--- config.mk ---
export PLATFORM = asap7
export DESIGN_NAME = seg7_scanner
export DESIGN_NICKNAME = d
export VERILOG_FILES = /design/src/rtl/seg7_scanner.sv
export SDC_FILE = /design/constraint.sdc
export NUM_CORES = 1
export LEC_CHECK = 0
export ABC_CLOCK_PERIOD_IN_PS = 225
export BUFFER_PORTS_ARGS = -buffer_cell BUFx2_ASAP7_75t_R
export CORE_MARGIN = 1
export CORE_UTILIZATION = 58
export CORNER = BC
export DETAILED_ROUTE_END_ITERATION = 6
export PLACE_DENSITY = 0.82
export SLEW_MARGIN = 25
export SYNTH_ARGS = -nofsm -noshare
export SYNTH_HDL_FRONTEND = slang
export SYNTH_SLANG_ARGS = --single-unit
--- constraint.sdc ---
# times in ps, capacitances in fF
create_clock -name clk -period 225 [get_ports clk]
set_input_delay 45 -clock clk [delete_from_list [all_inputs] [get_ports clk]]
set_output_delay 45 -clock clk [all_outputs]
set_load 5 [all_outputs]
--- src/rtl/seg7_scanner.sv ---
// seg7_scanner: four-digit multiplexed seven-segment driver.
// Scans a 16-bit hex value one digit per scan tick. Each new digit is preceded
// by DEAD_CYCLES cycles with every anode off, so the previous digit cannot
// ghost. The value is captured once per frame, so a frame never tears.
// Leading zeros can optionally be blanked.
//
// Ports:
//   clk       system clock
//   rst       synchronous, active-high reset
//   clk_div   slow divided clock; sampled only to detect rising edges (scan tick)
//   value     16-bit hex value; nibble k drives digit k (digit 3 is leftmost)
//   dp        decimal point per digit
//   blank_lz  leading-zero blanking enable
//   an        digit enables, one-hot when active (polarity per ACTIVE_LOW_AN)
//   seg       segments, bit0 = a .. bit6 = g (polarity per ACTIVE_LOW_SEG)
//   seg_dp    decimal point segment (polarity per ACTIVE_LOW_SEG)
//   digit_idx digit currently shown or being prepared
module seg7_scanner #(
  parameter int unsigned DEAD_CYCLES    = 4,
  parameter bit          ACTIVE_LOW_SEG = 1'b1,
  parameter bit          ACTIVE_LOW_AN  = 1'b1
) (
  input  logic        clk,
  input  logic        rst,
  input  logic        clk_div,
  input  logic [15:0] value,
  input  logic [3:0]  dp,
  input  logic        blank_lz,
  output logic [3:0]  an,
  output logic [6:0]  seg,
  output logic        seg_dp,
  output logic [1:0]  digit_idx
);

  localparam logic [7:0] DEAD_LAST = 8'(DEAD_CYCLES - 1);
  localparam logic [3:0] AN_OFF    = ACTIVE_LOW_AN  ? 4'hF  : 4'h0;
  localparam logic [6:0] SEG_OFF   = ACTIVE_LOW_SEG ? 7'h7F : 7'h00;
  localparam logic       DP_OFF    = ACTIVE_LOW_SEG;

  typedef enum logic [1:0] {S_IDLE, S_BLANK, S_SHOW} state_t;

  state_t      r_state, w_state_nx;
  logic [1:0]  r_idx, w_idx_nx;
  logic [7:0]  r_cnt, w_cnt_nx;
  logic        w_load;

  logic        r_clk_div_s, r_clk_div_q;
  logic        w_tick;

  logic [15:0] r_val;
  logic [3:0]  r_dp;
  logic        r_blz;

  logic        w_lz_blank, w_show;
  logic [3:0]  w_nib;
  logic [3:0]  w_an_ah;
  logic [6:0]  w_seg_ah;
  logic        w_dp_ah;

  function automatic logic [6:0] hex7(input logic [3:0] n);
    case (n)
      4'h0: hex7 = 7'h3F;  4'h1: hex7 = 7'h06;
      4'h2: hex7 = 7'h5B;  4'h3: hex7 = 7'h4F;
      4'h4: hex7 = 7'h66;  4'h5: hex7 = 7'h6D;
      4'h6: hex7 = 7'h7D;  4'h7: hex7 = 7'h07;
      4'h8: hex7 = 7'h7F;  4'h9: hex7 = 7'h6F;
      4'hA: hex7 = 7'h77;  4'hB: hex7 = 7'h7C;
      4'hC: hex7 = 7'h39;  4'hD: hex7 = 7'h5E;
      4'hE: hex7 = 7'h79;  default: hex7 = 7'h71;
    endcase
  endfunction

  // clk_div is registered first, then edge-detected on the registered copy,
  // giving one cycle between clk_div being sampled and the state change.
  // Both flops reset high so a clk_div held high through reset is not a tick.
  assign w_tick = r_clk_div_s & ~r_clk_div_q;

  always_ff @(posedge clk) begin
    if (rst) begin
      r_clk_div_s <= 1'b1;
      r_clk_div_q <= 1'b1;
    end else begin
      r_clk_div_s <= clk_div;
      r_clk_div_q <= r_clk_div_s;
    end
  end

  // State register
  always_ff @(posedge clk) begin
    if (rst) begin
      r_state <= S_IDLE;
      r_idx   <= 2'd0;
      r_cnt   <= 8'd0;
    end else begin
      r_state <= w_state_nx;
      r_idx   <= w_idx_nx;
      r_cnt   <= w_cnt_nx;
    end
  end

  // Next state; ticks arriving in BLANK fall through the default and are lost.
  always_comb begin
    w_state_nx = r_state;
    w_idx_nx   = r_idx;
    w_cnt_nx   = r_cnt;
    w_load     = 1'b0;
    case (r_state)
      S_IDLE: begin
        if (w_tick) begin
          w_state_nx = S_BLANK;
          w_idx_nx   = 2'd0;
          w_cnt_nx   = 8'd0;
          w_load     = 1'b1;
        end
      end
      S_BLANK: begin
        if (r_cnt == DEAD_LAST) begin
          w_state_nx = S_SHOW;
          w_cnt_nx   = 8'd0;
        end else begin
          w_cnt_nx = r_cnt + 8'd1;
        end
      end
      S_SHOW: begin
        if (w_tick) begin
          w_state_nx = S_BLANK;
          w_idx_nx   = r_idx + 2'd1;
          w_cnt_nx   = 8'd0;
          w_load     = (r_idx == 2'd3);
        end
      end
      default: begin
        w_state_nx = S_IDLE;
        w_idx_nx   = 2'd0;
        w_cnt_nx   = 8'd0;
      end
    endcase
  end

  // Shadow copies: the only source of displayed data.
  always_ff @(posedge clk) begin
    if (rst) begin
      r_val <= 16'h0000;
      r_dp  <= 4'h0;
      r_blz <= 1'b0;
    end else if (w_load) begin
      r_val <= value;
      r_dp  <= dp;
      r_blz <= blank_lz;
    end
  end

  // Output data is a function of the next state. SHOW is only entered from
  // BLANK (or held), where index and shadows are stable, so the current
  // index and shadows are the right ones to decode.
  always_comb begin
    w_lz_blank = 1'b0;
    w_nib      = r_val[3:0];
    case (r_idx)
      2'd1: begin w_lz_blank = r_blz && (r_val[15:4]  == 12'h000); w_nib = r_val[7:4];   end
      2'd2: begin w_lz_blank = r_blz && (r_val[15:8]  == 8'h00);   w_nib = r_val[11:8];  end
      2'd3: begin w_lz_blank = r_blz && (r_val[15:12] == 4'h0);    w_nib = r_val[15:12]; end
      default: ;
    endcase
    w_show   = (w_state_nx == S_SHOW) && !w_lz_blank;
    w_an_ah  = w_show ? 4'(4'b0001 << r_idx) : 4'h0;
    w_seg_ah = w_show ? hex7(w_nib) : 7'h00;
    w_dp_ah  = w_show ? r_dp[r_idx] : 1'b0;
  end

  // Registered outputs; polarity applied last.
  always_ff @(posedge clk) begin
    if (rst) begin
      an     <= AN_OFF;
      seg    <= SEG_OFF;
      seg_dp <= DP_OFF;
    end else begin
      an     <= w_an_ah ^ AN_OFF;
      seg    <= w_seg_ah ^ SEG_OFF;
      seg_dp <= w_dp_ah ^ DP_OFF;
    end
  end

  assign digit_idx = r_idx;

endmodule
Word level (Yosys, flattened, before mapping)
Memory sizes are Yosys's and may differ from the RTL's. Cells that the tools add are included.

Add/sub/neg operators: 2. $mul: 0. Divide/modulo/power cells: 0. $lt $le $gt $ge: 1. Eq/ne operators: 10. Shifts and indexed selects: 1. Mux-type cells: 19. Bitwise logic cells: 6. Reduce and logical (&&, ||, !) cells: 11.

Operators by type and width (number): $mux W8 (2); $pmux W8 S2 (1); $logic_not A12 Y1 (1); $pmux W4 S3 (1); $add A8 B1 Y8 const B (1); $eq A2 B2 Y1 const B (4); $eq A8 B2 Y1 const B (1); $logic_not A8 Y1 (1); $mux W2 (4); $mux W7 (1); $not A7 Y7 (1); $pmux W2 S3 (1); $eq A2 B1 Y1 const B (2); $logic_and A1 B1 Y1 (4); $logic_not A4 Y1 (1); $mux W1 (4); $mux W4 (1); $ne A2 B2 Y1 const B (2); $not A4 Y4 (1); $pmux W2 S2 (1); $shl A1 B2 Y4 const A (1); $lt A2 B3 Y1 const B (1); $not A1 Y1 (3); $pmux W1 S3 (1); other kinds (9) (9).

Register bits after elaboration: 47. Latch bits: 0. RAM bits: 0. ROM bits: 112. Input bits: 24. Output and inout bits: 14. Word-level logic and storage cells: 62. Memories kept: 1.

Memory list: (name not given) (depth 16, bits a word 7, read ports 1, clocked after Yosys merged registers in 0, wr ports 0, line 61) `case (n)`.

Depth between registers and ports, before layout
Gate-level depths: netlist of run 1.

Depth after elaboration: 8. Depth in mapped cells: 7. Depth with buffers taken out: 5.

Worst setup path after synthesis of run 1
OpenSTA, ideal clock, no wires.

Path kind: register -> register. Start: register r_idx[1], in the netlist digit_idx[1]. End: register seg[1]. Library setup time: 9.3 ps. Arrival time: 181.8 ps. Required time: 215.7 ps. Setup slack: 33.9 ps. Stages on the path, launching flop included: 7. Path buffers: 1. Period minus slack after synthesis: 191.1 ps. Cells stage by stage: DFFHQNx1 > BUFx4f > AND2x2 > AO211x2 > NAND2x1 > XNOR2x2 > AO221x1.

Longest elaborated chain between the ends: 6. Elaborated cells between the ends (all ways): 10. Those cells by class: 3 x eq/ne; 3 x mux; 1 x bitwise; 2 x reduce/logical; 1 x memory.

Ends and longest elaborated chain: start, declared (line 43) `logic [1:0] r_idx, w_idx_nx;`; start signal, assigned (line 96) `r_idx <= w_idx_nx;`; parallel branches: the longest is 4 deep, another holds $mem_v2 Z16 W7; $mux W7 * (line 167) `w_seg_ah = w_show ? hex7(w_nib) : 7'h00;`; $not A7 Y7 (no line) *; end signal, assigned (line 179) `seg <= w_seg_ah ^ SEG_OFF;`; end, declared (line 30) `output logic [6:0] seg,`.

Every way passes the cells marked *. A chain may end at the register's enable or synchronous reset.

Final worst setup path of run 1
Same ends and word-level chain as after synthesis.

==> out/metrics.cfg, run 1 <==
[setup_path]
start_kind=flop
reg2regPathDepth=6
crit_required_ps=256
crit_buf_inv=1
r2r-end=seg[1]
crit_type=reg2reg
end_kind=flop
reg2reg_from=digit_idx[1]
reg2reg_setup_slack_ps=22
slowest_delay_ps=46
slowest_stage=DFFHQNx1
crit_fanout=15
cp_top_family=simple AND/OR/NAND/NOR gates
critPathArrivalTime_ps=234
crit_path_cell_trace=BUFx3, AND2x2, AO211x2, AND4x1, XNOR2x2, AO221x1

[cts]
cts_root_buf=BUFx2
ctsResizeCount=0
cts_sinks=47
cts_tree=done
clk_pin_slew_worst_paths_ps=29
cts-hold-fix-buffers=0
postCtsSetupRepairBufs=0
cts_made_buffers=5
cts_max_path_buffers=2
htreeDepth=2
worstSkewPairLatency_ps=40

[logic_synthesis]
synthXorXnorAreaFrac_pct=0.435
synth_compound_gate_area_share_pct=34.3
synth_comb_area_leader=compound AO/OA/AOI/OAI gates
yosys.area_share.simple_pct=20.8
synthAdderAreaFrac_pct=0.356
netlist_area_sq_um=36.8
yosys_warnings=1
synth.avg_cell_area_sq_um=0.140
yosysUniqueCellTypes=33
syn_inst=263
synth_fp_nets=287
ys_ff_latch=47
seq_area_frac_synth_pct=37.2

[route]
vias_per_cell=6.92
drt-total-wl_um=599
wl_m3_um=275
m2Wirelength_um=249
drcViolationCount=0
route.m4.wl_um=57
route.vias.total=2463
wire_per_inst_um=1.68
drt_first_iter_violations=62
first_pass_iters=4
drtAntennaViolNets=0

[finish]
final_common_cell=DFFHQNx1
layout_common_cells=DFFHQNx1, BUFx2, OA211x2
final_nets=322
fill_cells=337
antennaDiodeCount=0
instances_no_fill=356
drive_gt1_share_pct=44.3
area_delta_synth_final_pct=11.8

[sta]
fin_crit_sh_pct=90.2
tightest_slew_ps=61.6
hold_viol_final=0
finalMaxSlewViolations=0
period_minus_slack_ps=203
slew_headroom_pct=80.7
setup_ws_ps=22.1
rsz0062_at_grt=no
fmax_ghz=4.93
setup_viol_count_final=0
worst_clock_skew_ps=4.35
finalSetupTns_ps=0

[die]
core.rowCount=29
fp.dieW_um=9.97
initial_utilization_pct=59.3
io_pins=38
core_region_area_sq_um=62.2
die_y_um=9.97
dieArea_sq_um=99.4

[global_routing]
track_usage_pct=7.78
grt_pass1_vias=2291
grt_overflow_total=0
grt_pass1_wl_mm=1.01
grt_max_degree=43

[pwr]
leakage_nw=26.1
finalPower_w=0.000568
pwr_density_cell_nw_per_um2=13800
peakVddDrop_mv=3.49

[job]
maxCapViolCount=0

[placement]
port_buffers=37
place.gp.congestion=0.571
dp_hpwl_um=450
pre_cts_ws_ps=25.2
dp_cells=349

[hold_path]
hold_class=in2reg
holdCritStartpoint=rst
whs_path_depth=2
min_to=r_cnt[5]

[run_status]
status=complete, no violations

[Yosys cell counts, drive strengths merged]
cell type,count,area (sq um)
OA211,29,3.38
OAI22,1,0.146
NOR2,5,0.437
BUF,15,1.34
AO32,2,0.233
AOI22,2,0.292
NAND2,28,2.45
OR3,6,0.525
OR4,5,0.510
MAJ,1,0.131
AND2,18,1.57
XNOR2,1,0.160
AO211,13,3.03
OAI21,6,0.700
AO22,1,0.131
AO21,11,0.962
AND4,5,0.510
INV,26,1.18
AND5,3,0.700
AND3,5,0.437
AO221,3,0.437
DFFHQN,47,13.7
AOI211,10,1.75
OR2,5,0.525
AOI21,4,0.467
OA21,11,1.12
[report_power, final]
group / total [W] / internal (W) / switching [W]
sequential: 0.000333 / 0.000323 / 0.00000938
clock: 0.000167 / 0.0000710 / 0.0000960
combinational: 0.0000685 / 0.0000364 / 0.0000322
total: 0.000568 / 0.000431 / 0.000138
[worst reg2reg max path: stages (launching register included)]
cell and delay (ps):
DFFHQNx1 46, BUFx3 25, AND2x2 23, AO211x2 25, AND4x1 34, XNOR2x2 25, AO221x1 17
[per-stage QoR]
| stage | util [%] | hold WS, ps | area (sq um) |
|---|---|---|---|
| final | 66.3 | 15.2 | 41.2 |
| after global routing | 66.3 | 13.1 | 41.2 |
| after CTS | 66.3 | 14.5 | 41.2 |
| after global placement | 65.1 | 39.7 | 40.5 |
| after detailed placement | 65.1 | 41.2 | 40.5 |
| after floorplan | - | 38.2 | 36.8 |
[how the worst max path moves through the flow]
stage / from / endpoint / slack, ps / cells after the start
finish: digit_idx[1] / seg[1] / 22 / 6
global route: digit_idx[1] / seg[1] / 17 / 6
CTS: digit_idx[1] / seg[1] / 24 / 6
detailed placement: digit_idx[1] / seg[1] / 25 / 6
global placement: digit_idx[1] / seg[1] / 27 / 6
floorplan: digit_idx[1] / seg[1] / 34 / 6
[flip-flops by register name, summed over array words and instances (netlist names)]
name	flops
r_state	2
seg	7
r_cnt	8
an	4
r_val	16
digit_idx	2
seg_dp	1
r_blz	1
r_clk_div_q	1
r_dp	4
r_clk_div_s	1
[layout make-up]
class	instances	area (sq um)	share of cell area, %
Sequential cell	47	13.7	33.3
Tap cell	58	1.69	4.11
Inverter	26	1.18	2.87
Timing Repair Buffer	43	3.28	7.96
Clock buffer	7	0.714	1.73
Multi-Input combinational cell	175	20.6	50.1
[metal layers]
layer | part of all wire (%) | global-route usage [%] | up-vias
M7 | 0 | 0 | -
M6 | 0 | 0 | 0
M5 | 2.7 | 2.23 | 0
M4 | 9.5 | 3.29 | 21
M3 | 46 | 14.6 | 117
M2 | 42 | 17.9 | 1309
M1 | - | - | 1016
[cells by family after synthesis]
| family | after synthesis |
|---|---|
| and+or+nand+nor | 80 |
| DFF | 47 |
| adders and majority gates | 1 |
| AOI/OAI and AO/OA | 93 |
| buffers and inverters | 41 |
| xor gates and xnor gates | 1 |
Power figures use the tool's default switching activity.
==> inputs of run 2 (changes only) <==
- CTS_CLUSTER_SIZE: not set -> 14
- REMOVE_ABC_BUFFERS: not set -> 1
==> out/metrics.cfg, run 2 (synthesis gave the netlist of run 1 again) <==
[setup_path]
slowest_stage=DFFHQNx1
crit_path_cell_trace=BUFx3, AND2x2, AO211x2, AND4x1, XNOR2x2, AO221x1
crit_required_ps=257
start_kind=flop
crit_type=reg2reg
end_kind=flop
crit_fanout=15
slowest_delay_ps=45
reg2reg_setup_slack_ps=23
critPathArrivalTime_ps=234

[finish]
antennaDiodeCount=0
final_nets=323
drive_gt1_share_pct=44.7
fill_cells=315
largest_register_ffs=16
area_delta_synth_final_pct=11.9
instances_no_fill=358
layout_common_cells=DFFHQNx1, BUFx2, OA211x2
regMostFlops=r_val
utilization_pct=66.3
final_common_cell=DFFHQNx1
reg_top3=r_val x16, r_cnt x8, seg x7

[global_routing]
grt_pass1_wl_um=990
track_usage_pct=7.45
grt_max_degree=43
grt_pass1_vias=2354
grt_overflow_total=0

[sta]
setup_ws_ps=23.4
finalMaxSlewViolations=0
fmax_ghz=4.96
period_minus_slack_ps=202
tightest_slew_ps=67.1
finalSetupTns_ps=0
slew_headroom_pct=79.0
setup_viol_count_final=0
rsz0062_at_grt=no
worst_clock_skew_ps=3.24
fin_crit_sh_pct=89.6
hold_viol_final=0

[route]
route.vias.total=2484
first_pass_iters=3
drcViolationCount=0
wire_per_inst_um=1.64
drt_first_iter_violations=62
drtAntennaViolNets=0
vias_per_cell=6.94
drt-total-wl_um=586

[die]
die_y_um=9.97
fp.dieW_um=9.97
core.rowCount=29
dieArea_sq_um=99.4
core_region_area_sq_um=62.2
io_pins=38
initial_utilization_pct=59.3

[placement]
port_buffers=37
place.gp.congestion=0.555
pre_cts_ws_ps=23.4
dp_hpwl_um=433
dp_cells=350

[cts]
cts_max_path_buffers=2
worstSkewPairLatency_ps=40
clk_pin_slew_worst_paths_ps=30
cts-hold-fix-buffers=0
htreeDepth=2
cts_made_buffers=5
ctsResizeCount=0
cts_sinks=47
postCtsSetupRepairBufs=0
cts_tree=done
cts_root_buf=BUFx2

[job]
maxCapViolCount=0

[run_status]
status=complete, no violations

[pwr]
leakage_nw=26.1
peakVddDrop_mv=3.06
pwr_density_cell_nw_per_um2=13500

[hold_path]
hold_class=in2reg

[run 2: layout make-up]
cell class / count / area [sq um] / share of cell area, %
sequential: 47 / 13.7 / 33.2
tap: 58 / 1.69 / 4.10
inverter: 26 / 1.18 / 2.86
clock buffer: 8 / 0.671 / 1.63
multi-input combinational: 175 / 20.6 / 50.0
timing repair buffer: 44 / 3.37 / 8.17
[run 2: through the flow]
step / cell area (sq um) / total power (W) / hold slack (ps)
final: 41.2 / 0.000558 / 14.6
after global placement: 40.6 / 0.000412 / 40.2
after floorplan: 35.5 / 0.000398 / 38.2
after CTS: 41.2 / 0.000559 / 14.7
after detailed placement: 40.6 / 0.000413 / 40.2
after global routing: 41.2 / 0.000571 / 14.5
[run 2: final timing paths]
check	cells past startpoint	end	from
worst max-delay path	6	seg[1]	digit_idx[1]
worst min-delay path	2	r_cnt[5]	rst
worst max register to register	6	seg[1]	digit_idx[1]
worst min register to register	1	r_clk_div_q	r_clk_div_s
[run 2: routing by layer]
layer / global-route usage [%] / wire [um] / part of all wire (%)
M2: 16.8 / 235 / 40
M3: 14.5 / 272 / 46
M4: 2.42 / 55 / 9.4
M5: 2.66 / 23 / 3.9
M6: 0 / 0 / 0
M7: 0 / 0 / 0
[run 2: report_power, final]
part | internal, W | total, W | switching (W)
Clock | 0.0000572 | 0.000157 | 0.0000996
Sequential | 0.000323 | 0.000332 | 0.00000896
Combinational | 0.0000364 | 0.0000686 | 0.0000321
[run 2: worst max-delay path, delay by kind of cell (launching register included)]
kind                      cells  cell delay [ps]
and+or+nand+nor               2               55
DFF                           1               45
AOI/OAI and AO/OA             2               42
buffers and inverters         1               25
xor gates and xnor gates      1               25
==> inputs of run 3 (changes only) <==
--- a/config.mk
+++ b/config.mk
@@ -13,5 +13,5 @@
 export CTS_CLUSTER_SIZE = 14
 export DETAILED_ROUTE_END_ITERATION = 6
-export PLACE_DENSITY = 0.82
+export PLACE_DENSITY_LB_ADDON = 0.08
 export REMOVE_ABC_BUFFERS = 1
 export SLEW_MARGIN = 25
==> constraint.sdc (replaced) <==
# times in ps, capacitances in fF
create_clock -name clk -period 225 [get_ports clk]
set_input_delay 45 -clock clk [delete_from_list [all_inputs] [get_ports clk]]
set_output_delay 45 -clock clk [all_outputs]
set_load 2 [all_outputs]
==> out/metrics.cfg, run 3 (synthesis gave the netlist of run 1 again) <==
[sta]
setup_viol_count_final=0
period_minus_slack_ps=202
finalSetupTns_ps=0
finalMaxSlewViolations=0
tightest_slew_ps=54.8
hold_viol_final=0
slew_headroom_pct=82.9
timing.hold.ws_ps=15.5
setup_ws_ps=23.3
worst_clock_skew_ps=3.51
fin_crit_sh_pct=89.6
fmax_ghz=4.96
rsz0062_at_grt=no

[cts]
clk_pin_slew_worst_paths_ps=30
cts_tree=done
cts_max_path_buffers=2
htreeDepth=2
worstSkewPairLatency_ps=40
cts_root_buf=BUFx2
cts_sinks=47
ctsResizeCount=0
postCtsSetupRepairBufs=0
cts_made_buffers=5
cts-hold-fix-buffers=0

[setup_path]
cp_top_family=simple AND/OR/NAND/NOR gates
start_kind=flop
crit_path_cell_trace=BUFx3, AND2x2, AO211x2, AND4x1, XNOR2x2, AO221x1
crit_required_ps=258
crit_buf_inv=1
reg2reg_from=digit_idx[1]
reg2reg_setup_slack_ps=23
slowest_delay_ps=45
reg2regPathDepth=6
critPathArrivalTime_ps=234
r2r-end=seg[1]
end_kind=flop
slowest_stage=DFFHQNx1
crit_type=reg2reg
crit_fanout=15

[finish]
multiInputGateArea_sq_um=20.6
regArea_sq_um=13.7
regMostFlops=r_val
final_nets=324
reg_top3=r_val x16, r_cnt x8, seg x7
final_common_cell=DFFHQNx1
largest_register_ffs=16
area_delta_synth_final_pct=11.9
final_design_area_no_fill_sq_um=41.2
antennaDiodeCount=0
fill_cells=331
layout_common_cells=DFFHQNx1, BUFx2, OA211x2
drive_gt1_share_pct=44.7

[die]
initial_utilization_pct=59.3
io_pins=38
fp.dieW_um=9.97
die_y_um=9.97
core.rowCount=29
dieArea_sq_um=99.4
core_region_area_sq_um=62.2

[pwr]
finalPower_w=0.000538
pwr_density_cell_nw_per_um2=13000
leakage_nw=26.3
peakVddDrop_mv=3.36

[global_routing]
grt_max_degree=33
grt_pass1_vias=2335
grt_pass1_wl_mm=1.01
grt_overflow_total=0
track_usage_pct=7.74

[route]
drcViolationCount=0
m2Wirelength_um=256
drt_first_iter_violations=54
wl_m3_um=272
first_pass_iters=3
route.m4.wl_um=49
top_layer_used=M5
drtAntennaViolNets=0
vias_per_cell=6.91
route.vias.total=2475
wire_per_inst_um=1.66
drt-total-wl_um=596

[hold_path]
hold_class=in2reg
holdCritStartpoint=clk_div
min_to=r_clk_div_s
whs_path_depth=2

[placement]
dp_hpwl_um=446
pre_cts_ws_ps=23.3
port_buffers=37
place.gp.congestion=0.549
place_area_sq_um=40.7

[job]
maxCapViolCount=0

[run_status]
status=complete, no violations

==> run 3: changes by cell type in the layout (fill, tap and decap cells not counted), sizes merged <==
| cell | before | now |
|---|---|---|
| BUF | 52 | 51 |
| INV | 26 | 27 |
==> run 3: area by class of cell <==
cell class | instances | share of cell area [%]
clock buffers | 6 | 1.06
clock inverters | 1 | 0.177
inverters | 26 | 2.87
multi-input cells | 175 | 50.0
flip-flops and latches | 47 | 33.3
well taps | 58 | 4.10
repair buffers | 45 | 8.52
==> run 3: how the worst max path moves through the flow <==
stage          depth (start not counted)    startpoint      to
2_1_floorplan                          3  digit_idx[0]   r_blz
3_3_place_gp                           6  digit_idx[1]  seg[1]
3_5_place_dp                           6  digit_idx[1]  seg[1]
4_1_cts                                6  digit_idx[1]  seg[1]
5_1_grt                                6  digit_idx[1]  seg[1]
6_report                               6  digit_idx[1]  seg[1]
==> run 3: metrics by stage <==
stage | util (%) | cells
2_1_floorplan | - | 248
3_3_place_gp | 65.5 | 351
3_5_place_dp | 65.5 | 351
4_1_cts | 66.3 | 358
5_1_grt | 66.3 | 358
6_report | 66.3 | 358
==> run 3: metal layers <==
metal / up-vias / GRT usage (%)
M1: 1020 / -
M2: 1335 / 17.6
M3: 101 / 15.0
M4: 19 / 2.92
M5: 0 / 2.19
M6: 0 / 0
M7: - / 0
==> run 3: power breakdown <==
group,switching (W),total (W),internal [W]
combinational,0.0000321,0.0000687,0.0000365
clock,0.0000981,0.000137,0.0000385
sequential,0.00000893,0.000332,0.000323
==> run 3: worst register-to-register path, stage delays in order (launching register included) <==
cell and delay, ps:
DFFHQNx1 45, BUFx3 25, AND2x2 24, AO211x2 24
AND4x1 33, XNOR2x2 26, AO221x1 17
